## config.mk

```make
export PLATFORM = ihp-sg13g2
export DESIGN_NAME = dmem_arbiter
export DESIGN_NICKNAME = d
export VERILOG_FILES = /design/src/rtl/dmem_arbiter.sv
export SDC_FILE = /design/constraint.sdc
export NUM_CORES = 1
export LEC_CHECK = 0
export BUFFER_PORTS_ARGS = -buffer_cell sg13g2_buf_2
export CORE_UTILIZATION = 34
export CTS_BUF_LIST = sg13g2_buf_4
export DETAILED_ROUTE_END_ITERATION = 7
export PLACE_DENSITY = 0.64
export SKIP_LAST_GASP = 1
export SLEW_MARGIN = 40
export SYNTH_ARGS = -nofsm -noshare
export SYNTH_HDL_FRONTEND = slang
export SYNTH_SLANG_ARGS = --single-unit
```

## constraint.sdc

```tcl
create_clock -name Clock -period 1.3 [get_ports Clock]
set_input_delay 0.065 -clock Clock [delete_from_list [all_inputs] [get_ports Clock]]
set_output_delay 0.065 -clock Clock [all_outputs]
set_load 0.03 [all_outputs]
```

## src/rtl/dmem_arbiter.sv

```systemverilog
// dmem_arbiter: shares one unified Read/Write/busywait memory between the MEM-stage data
// port and the instruction-fetch port, with data priority, a fetch starvation guard and a timeout.
module dmem_arbiter #(
    parameter int STARVE_LIMIT   = 4,
    parameter int TIMEOUT_CYCLES = 16
) (
    input  logic        Clock,
    input  logic        Reset,
    input  logic        D_Read,
    input  logic        D_Write,
    input  logic [31:0] D_Address,
    input  logic [31:0] D_Write_data,
    input  logic [2:0]  D_Func3,
    output logic [31:0] D_Read_data,
    output logic        D_busywait,
    input  logic        I_Read,
    input  logic [31:0] I_Address,
    output logic [31:0] I_Read_data,
    output logic        I_busywait,
    output logic        mem_Read,
    output logic        mem_Write,
    output logic [31:0] mem_Address,
    output logic [31:0] mem_Write_data,
    output logic [2:0]  mem_Func3,
    input  logic [31:0] mem_Read_data,
    input  logic        mem_busywait,
    output logic        error
);
    localparam int          SC_W         = $clog2(STARVE_LIMIT + 1);
    localparam int          TC_W         = $clog2(TIMEOUT_CYCLES + 1);
    localparam logic [31:0] TIMEOUT_DATA = 32'hDEAD_BEEF;
    localparam logic [2:0]  FETCH_FUNC3  = 3'b010;

    typedef enum logic [1:0] { IDLE, MEM, RESP } state_t;
    typedef enum logic       { SEL_D, SEL_I }    sel_t;

    state_t          state, state_next;
    sel_t            sel;
    logic [SC_W-1:0] starve_cnt;
    logic [TC_W-1:0] tmo_cnt;
    logic [31:0]     rdata;
    logic [31:0]     d_rdata_hold, i_rdata_hold;

    logic d_req, i_req, starved;
    logic grant, grant_i;
    logic mem_done, mem_tmo;
    logic resp_d, resp_i;

    assign d_req   = D_Read | D_Write;
    assign i_req   = I_Read;
    assign starved = i_req && (starve_cnt == SC_W'(STARVE_LIMIT));
    assign resp_d  = (state == RESP) && (sel == SEL_D);
    assign resp_i  = (state == RESP) && (sel == SEL_I);

    // The first MEM cycle (tmo_cnt == 0) is skipped: the memory raises busywait only then.
    assign mem_done = (state == MEM) && (tmo_cnt != '0) && !mem_busywait;
    assign mem_tmo  = (state == MEM) && !mem_done && (tmo_cnt == TC_W'(TIMEOUT_CYCLES - 1));

    always_comb begin
        // NOTE: every output of a combinational block gets a default first so no path infers a latch.
        grant   = 1'b0;
        grant_i = 1'b0;
        case (state)
            IDLE: begin
                if (starved) begin
                    grant   = 1'b1;
                    grant_i = 1'b1;
                end else if (d_req) begin
                    grant   = 1'b1;
                end else if (i_req) begin
                    grant   = 1'b1;
                    grant_i = 1'b1;
                end
            end
            RESP: begin
                // Only the port not being acknowledged may follow back-to-back.
                if (resp_d && i_req) begin
                    grant   = 1'b1;
                    grant_i = 1'b1;
                end else if (resp_i && d_req) begin
                    grant   = 1'b1;
                end
            end
            default: ;
        endcase
    end

    always_ff @(posedge Clock) begin
        // NOTE: sequential state is written with non-blocking assignments only.
        if (Reset) begin
            state <= IDLE;
        end else begin
            state <= state_next;
        end
    end

    always_comb begin
        state_next = state;
        case (state)
            IDLE:    if (grant) state_next = MEM;
            MEM:     if (mem_done || mem_tmo) state_next = RESP;
            RESP:    state_next = grant ? MEM : IDLE;
            default: state_next = IDLE;
        endcase
    end

    always_comb begin
        D_busywait  = d_req & ~resp_d;
        I_busywait  = i_req & ~resp_i;
        D_Read_data = resp_d ? rdata : d_rdata_hold;
        I_Read_data = resp_i ? rdata : i_rdata_hold;
    end

    always_ff @(posedge Clock) begin
        if (Reset) begin
            sel            <= SEL_D;
            starve_cnt     <= '0;
            tmo_cnt        <= '0;
            rdata          <= '0;
            d_rdata_hold   <= '0;
            i_rdata_hold   <= '0;
            mem_Read       <= 1'b0;
            mem_Write      <= 1'b0;
            mem_Address    <= '0;
            mem_Write_data <= '0;
            mem_Func3      <= '0;
            error          <= 1'b0;
        end else begin
            if (grant) begin
                tmo_cnt <= '0;
                if (grant_i) begin
                    sel         <= SEL_I;
                    starve_cnt  <= '0;
                    mem_Read    <= 1'b1;
                    mem_Write   <= 1'b0;
                    mem_Address <= I_Address;
                    mem_Func3   <= FETCH_FUNC3;
                end else begin
                    sel            <= SEL_D;
                    mem_Read       <= D_Read;
                    mem_Write      <= D_Write & ~D_Read;
                    mem_Address    <= D_Address;
                    mem_Write_data <= D_Write_data;
                    mem_Func3      <= D_Func3;
                    if (I_Read && (starve_cnt != SC_W'(STARVE_LIMIT)))
                        starve_cnt <= starve_cnt + SC_W'(1);
                end
            end else if (state == MEM) begin
                if (mem_done || mem_tmo) begin
                    mem_Read  <= 1'b0;
                    mem_Write <= 1'b0;
                    rdata     <= mem_done ? mem_Read_data : TIMEOUT_DATA;
                    if (mem_tmo) error <= 1'b1;
                end else begin
                    tmo_cnt <= tmo_cnt + TC_W'(1);
                end
            end

            if (resp_d) d_rdata_hold <= rdata;
            if (resp_i) i_rdata_hold <= rdata;
        end
    end

endmodule

```

==> key figures, run 1 <==
Run status
  – Status: complete, but fails checks
  – Failing checks: fanout limit, setup timing

CTS
  – Worst skew pair latency: between 0.3 and 0.4 ns
  – CTS sink cnt: 177
  – Clock slew at reported path FFs: approximately 0.050 ns
  – CTS buffer count: 49
  – Depth of the CTS H-tree: 5
  – Max Root-Sink Buffers: 3
  – CTS root buf: buf_4
  – CTS tree: done

Yosys
  – Sequential area share after synthesis: around 57%
  – Distinct cells, synth: 36
  – Syn_area_per_cell: 20.4 um2
  – Post-synthesis simple-gate area fraction: 19.0%
  – Ys Warns: 1
  – Mapped Area: 15200 um2
  – Most common flop cell mapped by yosys: dfrbpq_1
  – XOR/XNOR Fraction of Synth Area: less than 1%
  – Mux cell area share after synthesis: under 10%
  – Mapped Cells: about 740
  – Main combinational cell family by area after synthesis: simple AND/OR/NAND/NOR gates
  – Complex-gate fraction of the synthesized area: approximately 8.5%
  – Synthesis-stage register bit count: roughly 180

STA
  – Max_slew headroom: 89.7%
  – Setup ws final: -0.112 ns
  – Setup Skew: between 0.015 and 0.02 ns
  – Number of hold violations in the final report: 0
  – Final Slew Violations: 0
  – Final min period: around 1.4 ns
  – RSZ-0062 raised after global routing: yes
  – Share of the clock period used by the worst path: 109%
  – # setup viols final: 65
  – Worst-Margin Slew: ~0.26 ns
  – Fmax: between 700 and 800 MHz
  – Pins over their fanout limit: 1

Detailed routing
  – Initial DRC Count: about 400
  – Total wire length: slightly below 40000 um
  – Via Count: roughly 7500
  – Drt pass-1 iters: 4
  – Routed vias/inst: ~5.0
  – WL/cell: about 26 um
  – Drc violations: 0
  – Final ANT Viol Nets: 0

Global route
  – Vias in the first global route: ~8200
  – GRT Total Usage: 8.41%
  – Gr ovfl total: 0
  – First-pass GRT wire length: approximately 59000 um
  – Initial antenna violation count: 0
  – Largest net degree at the start of global routing: 17

Floorplan
  – Die Wd: 246 um
  – Die footprint: about 61000 um2
  – Rows: between 50 and 60
  – Initial core utilization: approximately a third
  – Die height: 246 um
  – I/O pin total: between 200 and 300
  – N_taps: 0
  – Core area: ~44000 um2

Layout
  – Diodes inserted: 0
  – Area delta synth->final: 55.4%
  – Fillers: roughly 2300
  – Fin nets: 1612
  – Share of layout cells above drive strength 1: a little over a third
  – Final non-filler cell total: 1488
  – Commonest non-fill, non-tap cell in the layout: buf_2
  – Most frequent cells in the layout: buf_2 (227), tiehi (177), dfrbpq_1 (174)

Pwr
  – Leakage Power: 1480 nW
  – Max VDD drop: ~14000 uV
  – Power Dens Cells: around 500 nW/um2
  – Power Total: about 12 mW

Placement
  – Placer Congestion: 0.627
  – HPWL after detailed placement: approximately 27000 um
  – Input/output buffers: 272
  – Dpl cells: about 1200

Critical path
  – Cell Chain, Critical Path: buf_1 -> nand2_2 -> nor2_2 -> buf_8 -> buf_16 -> mux2_1 -> buf_8
  – Most used cell along the critical path: buf_8
  – Family with the most delay on the worst path: buffers and inverters
  – Critical path fanouts, max: 8
  – CP Launch Type: flop
  – Critical path buffers and inverters: 4
  – WP data required: 1.24 ns
  – Delay of the slowest critical-path stage: ~0.2 ns
  – Crit path capture type: primary output
  – CP arrival: about 1.4 ns
  – Slowest CP cell: dfrbpq_2
  – Setup CP Type: flop to primary output

Job
  – Max Cap Viol: 0

Hold path
  – Min-delay worst type: primary input to flop
cell usage after synthesis, types with 4 or more instances:
master	number	area, um2
a21oi_1	72	653
a221oi_1	4	58.1
a22oi_1	43	466
buf_1	20	145
buf_16	6	272
buf_2	6	54.4
buf_4	9	131
buf_8	17	401
dfrbpq_1	177	8670
inv_1	10	54.4
mux2_1	36	653
mux2_2	29	579
nand2_1	72	523
nand2_2	31	337
nor2_1	80	581
nor2b_1	36	327
nor2b_2	32	406
nor3_1	8	72.6
nor3_2	21	343
nor4_2	5	109
o21ai_1	4	36.3
repair_timing:
| action | CTS | global route |
|---|---|---|
| pin swaps | 2 | 5 |
| hold buffers | 136 | 0 |
| endpoints found under the hold margin | 106 | 0 |
| endpoints found under the setup margin | 66 | 129 |
| gates resized for setup | 125 | 56 |
| cloned | 0 | 0 |
| setup buffers | 38 | 30 |
where the power goes:
| group | switching [mW] | internal (mW) | total [mW] |
|---|---|---|---|
| registers | 0.0844 | 7.58 | 7.66 |
| logic | 0.696 | 0.656 | 1.35 |
| clock network | 1.38 | 1.42 | 2.79 |
path summary, 6_finish.rpt:
check / start / end / slack (ns) / depth (start not counted)
worst min register to register: error / error / 0.29 / 2
worst max register to register: state[1] / mem_Write_data[9] / 0.01 / 10
worst min-delay path: D_Write / starve_cnt[0] / 0.12 / 5
worst max-delay path: state[1] / I_Read_data[2] / -0.11 / 7
cells by family (layout without fill, tap and decap cells):
group,after synthesis,in the layout
simple gates,302,302
flops,177,177
compound gates,128,128
buf+inv,69,638
mux,65,65
other cells,1,177
xor+xnor,1,1
registers in the layout, summed over array words and instances, names as in the netlist:
signal and flops:
error 1, state 2, mem_Write 1, tmo_cnt 5
d_rdata_hold 32, mem_Read 1, rdata 32, mem_Address 32
sel 1, mem_Write_data 32, i_rdata_hold 32, mem_Func3 3
starve_cnt 3
per-layer routing:
| metal | share of wire (%) | global-route usage, % | routed length [um] | up-vias |
|---|---|---|---|---|
| Metal1 | - | - | - | 3954 |
| Metal2 | 51 | 19.7 | 20000 | 3415 |
| Metal5 | 0 | 0 | 0 | - |
| Metal3 | 47 | 14.3 | 18500 | 111 |
| Metal4 | 1.8 | 0.194 | 712 | 0 |
worst min-delay path, cell delays in order:
cell and delay [ns]:
buf_2 0.07, or2_1 0.10, o21ai_1 0.10, a22oi_1 0.11
nor2_1 0.04
per-stage QoR:
step	TNS [ns]	hold slack (ns)	util (%)	cell area [um2]	setup slack (ns)
final	-5.73	0.122	53.7	23500	-0.112
after global routing	-13.50	0.0911	53.7	23500	-0.230
after floorplan	0	0.170	-	16400	0.192
after CTS	-6.21	0.0629	52.6	23100	-0.159
after global placement	0	0.238	43.0	18800	0.0586
after detailed placement	0	0.240	43.0	18800	0.0263
final cells by class:
| cell class | instances | area [um2] | share of cell area [%] |
|---|---|---|---|
| flip-flops and latches | 177 | 8680 | 36.9 |
| repair buffers | 563 | 7240 | 30.8 |
| multi-input cells | 496 | 5480 | 23.3 |
| tie cells | 177 | 1280 | 5.46 |
| clock buffers | 49 | 711 | 3.02 |
| clock inverters | 15 | 81.6 | 0.347 |
| inverters | 11 | 61.7 | 0.262 |
Power figures use the tool's default switching activity.
==> run 2: changes to the inputs <==
--- a/config.mk
+++ b/config.mk
@@ -8,10 +8,12 @@
 export BUFFER_PORTS_ARGS = -buffer_cell sg13g2_buf_2
 export CORE_UTILIZATION = 34
 export CTS_BUF_LIST = sg13g2_buf_4
+export CTS_CLUSTER_DIAMETER = 30
 export DETAILED_ROUTE_END_ITERATION = 7
 export PLACE_DENSITY = 0.64
+export SETUP_SLACK_MARGIN = 0.15
 export SKIP_LAST_GASP = 1
-export SLEW_MARGIN = 40
+export SLEW_MARGIN = 25
 export SYNTH_ARGS = -nofsm -noshare
 export SYNTH_HDL_FRONTEND = slang
 export SYNTH_SLANG_ARGS = --single-unit
==> run 2 against run 1 <==
The flow still finishes with violations (fanout limit, setup timing). Register-to-register slack is essentially flat. First-iteration DRC count shrank 1.7%. Maximum frequency shrank 2.2%. Routed wire length grew 8.7%. Die area is the same. Clock power is essentially flat. Global-route usage grew 0.082 points. Via count grew 5.1%. Sequential share of layout area shrank 1.9 points. Core utilization grew 2.9 points. Critical path type unchanged. Largest cell class unchanged. Highest routed layer unchanged.
==> key figures, run 2 (synthesized netlist as in run 1, its figures left out) <==
Critical path
  – Critical Path Start: state[1] (unchanged)
  – CP arrival: 1.38 ns (was 1.35 ns)
  – Worst r2r path cells: 11 (was 10)
  – Crit path capture type: primary output (unchanged)
  – Worst reg-to-reg setup slack: 0.02 ns (was 0.01 ns)
  – Slowest CP cell: dfrbpq_2 (unchanged)
  – Worst flop-to-flop path startpoint: state[1] (unchanged)
  – Cell Chain, Critical Path: buf_2 -> nand2_2 -> nor2_2 -> buf_8 -> buf_8 -> buf_16 -> mux2_2 -> buf_8 (was buf_1 -> nand2_2 -> nor2_2 -> buf_8 -> buf_16 -> mux2_1 -> buf_8)
  – CP Launch Type: flop (unchanged)
  – Setup CP Type: flop to primary output (unchanged)
  – Critical Path End: I_Read_data[17] (was I_Read_data[2])
  – WP data required: 1.24 ns (about the same)
  – R2r endpoint: mem_Address[2] (was mem_Write_data[9])
  – Most used cell along the critical path: buf_8 (unchanged)
  – Delay of the slowest critical-path stage: 0.20 ns (about the same)
  – Critical path fanouts, max: 5 (was 8)

STA
  – Worst-Margin Slew: 0.279 ns (was 0.257 ns)
  – Final min period: 1.44 ns (was 1.41 ns)
  – Fmax: 693 MHz (was 708 MHz)
  – Number of hold violations in the final report: 0 (unchanged)
  – Share of the clock period used by the worst path: 111% (was 109%)
  – Max_slew headroom: 88.9% (was 89.7%)
  – Worst hold margin: 0.0959 ns (was 0.122 ns)
  – Pins over their fanout limit: 1 (unchanged)
  – Setup Skew: 0.0107 ns (was 0.0151 ns)
  – Sum Neg Setup Slack: -6.25 ns (was -5.73 ns)
  – RSZ-0062 raised after global routing: yes (unchanged)
  – Final Slew Violations: 0 (unchanged)
  – Setup ws final: -0.144 ns (was -0.112 ns)
  – # setup viols final: 65 (unchanged)

Run status
  – Failing checks: fanout limit, setup timing (unchanged)
  – Status: complete, but fails checks (unchanged)

CTS
  – CTS sink cnt: 177 (unchanged)
  – CTS buffer count: 49 (unchanged)
  – CTS tree: done (unchanged)
  – CTS root buf: buf_4 (unchanged)
  – Clock slew at reported path FFs: 0.05 ns (about the same)
  – Worst skew pair latency: 0.40 ns (was 0.39 ns)
  – Max Root-Sink Buffers: 3 (unchanged)
  – Depth of the CTS H-tree: 5 (unchanged)

Floorplan
  – Die footprint: 60600 um2 (unchanged)
  – N_taps: 0 (unchanged)
  – Rows: 55 (unchanged)
  – I/O pin total: 273 (unchanged)
  – Initial core utilization: 34.6% (unchanged)
  – Die Wd: 246 um (unchanged)
  – Die height: 246 um (unchanged)
  – Core area: 43800 um2 (unchanged)

Pwr
  – Power Dens Cells: 488 nW/um2 (was 502 nW/um2)
  – Leakage Power: 1430 nW (was 1480 nW)
  – Max VDD drop: 13800 uV (about the same)

Detailed routing
  – WL/cell: 28.0 um (was 26.4 um)
  – Total wire length: 42600 um (was 39200 um)
  – Routed vias/inst: 5.16 (was 5.03)
  – Via Count: 7860 (was 7480)
  – Final ANT Viol Nets: 0 (unchanged)
  – Initial DRC Count: 399 (was 406)
  – Drt pass-1 iters: 4 (unchanged)
  – Drc violations: 0 (unchanged)

Layout
  – Commonest non-fill, non-tap cell in the layout: buf_2 (unchanged)
  – Most frequent cells in the layout: buf_2 (224), tiehi (177), dfrbpq_1 (169) (was buf_2 (227), tiehi (177), dfrbpq_1 (174))
  – Fillers: 2215 (was 2308)
  – Final Util: 56.7% (was 53.7%)
  – Diodes inserted: 0 (unchanged)
  – Area delta synth->final: 63.9% (was 55.4%)
  – Share of layout cells above drive strength 1: 42.4% (was 35.6%)
  – Fin nets: 1646 (was 1612)

Placement
  – Placer Congestion: 0.627 (unchanged)
  – Post-place setup slack: 0.0263 ns (unchanged)
  – Input/output buffers: 272 (unchanged)
  – HPWL after detailed placement: 27400 um (unchanged)

Job
  – Max Cap Viol: 0 (unchanged)

Hold path
  – Min-delay worst type: primary input to flop (unchanged)

Global route
  – First-pass GRT wire length: 59200 um (was 58700 um)
  – Gr ovfl total: 0 (unchanged)
  – Vias in the first global route: 8245 (was 8182)
  – Largest net degree at the start of global routing: 17 (unchanged)
  – GRT Total Usage: 8.49% (was 8.41%)
  – Initial antenna violation count: 0 (unchanged)
run 2: what timing repair did:
action | 4_1_cts | 5_1_grt
setup endpoints to repair | 203 | 187
hold buffers | 136 | 0
setup buffers | 48 | 52
gates resized for setup | 160 | 174
endpoints found under the hold margin | 106 | 0
pin swaps | 5 | 27
run 2: worst min path at each step:
stage | from | cells past startpoint | to | slack (ns)
3_5_place_dp | D_Write_data[8] | 3 | mem_Write_data[8] | 0.24
4_1_cts | D_Write | 5 | starve_cnt[0] | 0.06
6_report | D_Write | 5 | starve_cnt[2] | 0.1
5_1_grt | D_Write | 5 | starve_cnt[2] | 0.06
3_3_place_gp | D_Address[22] | 3 | mem_Address[22] | 0.24
2_1_floorplan | I_Read | 2 | starve_cnt[2] | 0.17
run 2: report_power, final:
part           switching [mW]  internal [mW]  total (mW)
Clock                    1.41           1.42        2.82
Sequential             0.0891           7.58        7.67
Combinational           0.796          0.835        1.63
run 2: final cells by class:
cell class	count	area [um2]	area share (%)
tie	177	1280	5.17
sequential	177	8690	35.0
inverter	11	61.7	0.248
clock buffer	49	711	2.86
multi-input combinational	496	5840	23.5
timing repair buffer	597	8170	32.9
clock inverter	15	81.6	0.329
run 2: layer usage:
metal   global-route usage (%)  wire, um  part of all wire, %  vias up
Metal5                       0         0                    0        -
Metal4                   0.287      1280                  3.0        0
Metal3                    14.4     19100                   45      195
Metal2                    19.9     22200                   52     3633
Metal1                       -         -                    -     4032
run 2: worst max-delay path, delay by kind of cell (launching register included):
family	cells	cell delay [ns]
mux	1	0.19
flops	1	0.20
simple gates	2	0.16
buf+inv	5	0.43
run 2: metrics by stage:
step | instance area [um2] | power [mW] | instances
global route | 24800 | 12.5 | 1522
CTS | 23300 | 11.9 | 1470
detailed placement | 18800 | 8.74 | 1222
floorplan | 16400 | 8.37 | 919
global placement | 18800 | 8.73 | 1222
finish | 24800 | 12.1 | 1522
==> run 3: changes to the inputs <==
--- a/config.mk
+++ b/config.mk
@@ -5,12 +5,12 @@
 export SDC_FILE = /design/constraint.sdc
 export NUM_CORES = 1
 export LEC_CHECK = 0
-export BUFFER_PORTS_ARGS = -buffer_cell sg13g2_buf_2
 export CORE_UTILIZATION = 34
 export CTS_BUF_LIST = sg13g2_buf_4
 export CTS_CLUSTER_DIAMETER = 30
 export DETAILED_ROUTE_END_ITERATION = 7
-export PLACE_DENSITY = 0.64
+export DONT_BUFFER_PORTS = 1
+export PLACE_DENSITY_LB_ADDON = 0.15
 export SETUP_SLACK_MARGIN = 0.15
 export SKIP_LAST_GASP = 1
 export SLEW_MARGIN = 25
==> run 3 against run 2 <==
The flow finishes with violations (hold timing, fanout limit, setup timing). Routed wire length fell by 14%. Worst setup slack got worse by 0.0066 ns. Sequential share of layout area rose by 3.1 points. Worst hold slack got worse by 0.36 ns. Final cell count fell by 16%. Total power fell by 2.4%. Non-clock buffer count fell by 250. Sequential power rose by 2%. Register-to-register slack got worse by 0.17 ns. Maximum frequency fell by 0.45%. Critical path depth rose by 5. Core utilization fell by 4.6 points.
==> key figures, run 3 (synthesized netlist as in run 1, its figures left out) <==
Placement
  – Post-place setup slack: -0.217 ns (was 0.0263 ns)
  – Placer Congestion: 0.606 (was 0.627)
  – Input/output buffers: 0 (was 272)
  – Dpl cells: 989 (was 1222)
  – HPWL after detailed placement: 24800 um (was 27400 um)

Pwr
  – P_sw: 2.15 mW (was 2.29 mW)
  – Reg power frac: 66.4% (was 63.3%)
  – Power Dens Cells: 519 nW/um2 (was 488 nW/um2)
  – Comb pwr share: 9.7% (was 13.5%)
  – Leakage Power: 1520 nW (was 1430 nW)
  – Pint: 9.68 mW (was 9.83 mW)
  – Max VDD drop: 6510 uV (was 13800 uV)
  – Switching Share: 18.1% (was 18.9%)
  – Clk pwr share: 24.0% (was 23.3%)

Layout
  – Final non-filler cell total: 1272 (was 1522)
  – Most frequent cells in the layout: tiehi (177), dfrbpq_1 (169), dlygate4sd3_1 (122) (was buf_2 (224), tiehi (177), dfrbpq_1 (169))
  – Diodes inserted: 0 (unchanged)
  – Fillers: 2363 (was 2215)
  – Commonest non-fill, non-tap cell in the layout: tiehi (was buf_2)
  – Fin nets: 1396 (was 1646)
  – Area delta synth->final: 50.4% (was 63.9%)
  – Share of layout cells above drive strength 1: 35.5% (was 42.4%)

Detailed routing
  – Total wire length: 36800 um (was 42600 um)
  – Drc violations: 0 (unchanged)
  – Drt pass-1 iters: 4 (unchanged)
  – Metal4 wire length: 472 um (was 1280 um)
  – Via Count: 6637 (was 7860)
  – Routed vias/inst: 5.22 (was 5.16)
  – Final ANT Viol Nets: 0 (unchanged)
  – Metal2 WL: 18600 um (was 22200 um)
  – WL/cell: 29.0 um (was 28.0 um)
  – Initial DRC Count: 225 (was 399)
  – WL Metal3: 17800 um (was 19100 um)

Floorplan
  – Die footprint: 60600 um2 (unchanged)
  – Initial core utilization: 34.6% (unchanged)
  – Die height: 246 um (unchanged)
  – Die Wd: 246 um (unchanged)
  – I/O pin total: 273 (unchanged)
  – N_taps: 0 (unchanged)
  – Rows: 55 (unchanged)
  – Core area: 43800 um2 (unchanged)

STA
  – Setup ws final: -0.150 ns (was -0.144 ns)
  – Share of the clock period used by the worst path: 112% (was 111%)
  – Max_slew headroom: 84.7% (was 88.9%)
  – Fmax: 689 MHz (was 693 MHz)
  – Worst hold margin: -0.265 ns (was 0.0959 ns)
  – # setup viols final: 67 (was 65)
  – Final min period: 1.45 ns (was 1.44 ns)
  – Setup Skew: 0.0172 ns (was 0.0107 ns)
  – Final Slew Violations: 0 (unchanged)
  – Number of hold violations in the final report: 157 (was 0)
  – Pins over their fanout limit: 1 (unchanged)
  – Worst-Margin Slew: 0.383 ns (was 0.279 ns)
  – RSZ-0062 raised after global routing: yes (unchanged)

Global route
  – Vias in the first global route: 7023 (was 8245)
  – Initial antenna violation count: 0 (unchanged)
  – Gr ovfl total: 0 (unchanged)
  – GRT Total Usage: 7.56% (was 8.49%)
  – First-pass GRT wire length: 52100 um (was 59200 um)
  – Largest net degree at the start of global routing: 175 (was 17)

CTS
  – Worst skew pair latency: 0.40 ns (about the same)
  – CTS tree: done (unchanged)
  – CTS sink cnt: 177 (unchanged)
  – CTS buffer count: 49 (unchanged)
  – Max Root-Sink Buffers: 3 (unchanged)
  – CTS root buf: buf_4 (unchanged)
  – Clock slew at reported path FFs: 0.05 ns (about the same)
  – Depth of the CTS H-tree: 5 (unchanged)

Critical path
  – CP Launch Type: flop (unchanged)
  – CP arrival: 1.71 ns (was 1.38 ns)
  – Worst r2r path cells: 13 (was 11)
  – Crit path capture type: flop (was primary output)
  – Setup CP Type: flop to flop (was flop to primary output)
  – Critical path fanouts, max: 3 (was 5)
  – WP data required: 1.56 ns (was 1.24 ns)

Hold path
  – Min-delay worst type: primary input to flop (unchanged)
  – Hold path depth: 1 (was 5)

Job
  – Max Cap Viol: 0 (unchanged)

Run status
  – Failing checks: hold timing, fanout limit, setup timing (was fanout limit, setup timing)
  – Status: complete, but fails checks (unchanged)
[run 3: critical path, stage by stage, from the launching register on]
cell	delay, ns
dfrbpq_2	0.21
nor2_2	0.05
a221oi_1	0.20
nor4_2	0.10
buf_1	0.09
buf_1	0.08
buf_1	0.08
buf_1	0.07
buf_1	0.06
buf_1	0.06
buf_1	0.06
buf_2	0.07
a21o_1	0.10
a221oi_1	0.11
[run 3: layer usage]
| layer | track usage (%) | part of all wire (%) | up-vias |
|---|---|---|---|
| Metal3 | 13.4 | 48 | 80 |
| Metal1 | - | - | 3523 |
| Metal5 | 0 | 0 | - |
| Metal2 | 17.1 | 51 | 3034 |
| Metal4 | 0.00718 | 1.3 | 0 |
[run 3: final cells by class]
class / instances / area, um2 / area share (%)
inverter: 11 / 63.5 / 0.279
clock inverter: 15 / 81.6 / 0.358
clock buffer: 49 / 711 / 3.12
timing repair buffer: 347 / 6040 / 26.5
multi-input combinational: 496 / 5930 / 26.0
sequential: 177 / 8690 / 38.1
tie: 177 / 1280 / 5.64
[run 3: path summary, 6_finish.rpt]
| kind | from | to | slack [ns] |
|---|---|---|---|
| setup / recovery | starve_cnt[0] | starve_cnt[1] | -0.15 |
| hold / removal | Reset | mem_Address[26] | -0.27 |
| setup reg to reg | starve_cnt[0] | starve_cnt[1] | -0.15 |
| hold reg to reg | rdata[16] | rdata[16] | 0.33 |
[run 3: timing repair]
item	4_1_cts	5_1_grt
gates resized for setup	207	213
hold buffers	113	9
pin swaps	10	111
endpoints found under the hold margin	177	168
setup buffers	42	56
endpoints found under the setup margin	209	173
[run 3: power by group through the flow]
stage,clock network [mW],registers (mW),logic (mW)
after floorplan,0,7.88,0.493
after global placement,0,7.95,0.482
after detailed placement,0,7.95,0.487
after CTS,2.94,7.84,0.773
after global routing,3.18,7.85,1.22
final,2.83,7.85,1.14
[run 3: per-stage QoR]
step	area [um2]	util [%]	setup TNS (ns)	power, mW
global route	22800	52.0	-13.65	12.3
global placement	16700	38.0	0	8.43
CTS	20600	47.1	-6.64	11.6
floorplan	16400	-	0	8.37
detailed placement	16700	38.1	-1.27	8.43
finish	22800	52.0	-3.91	11.8
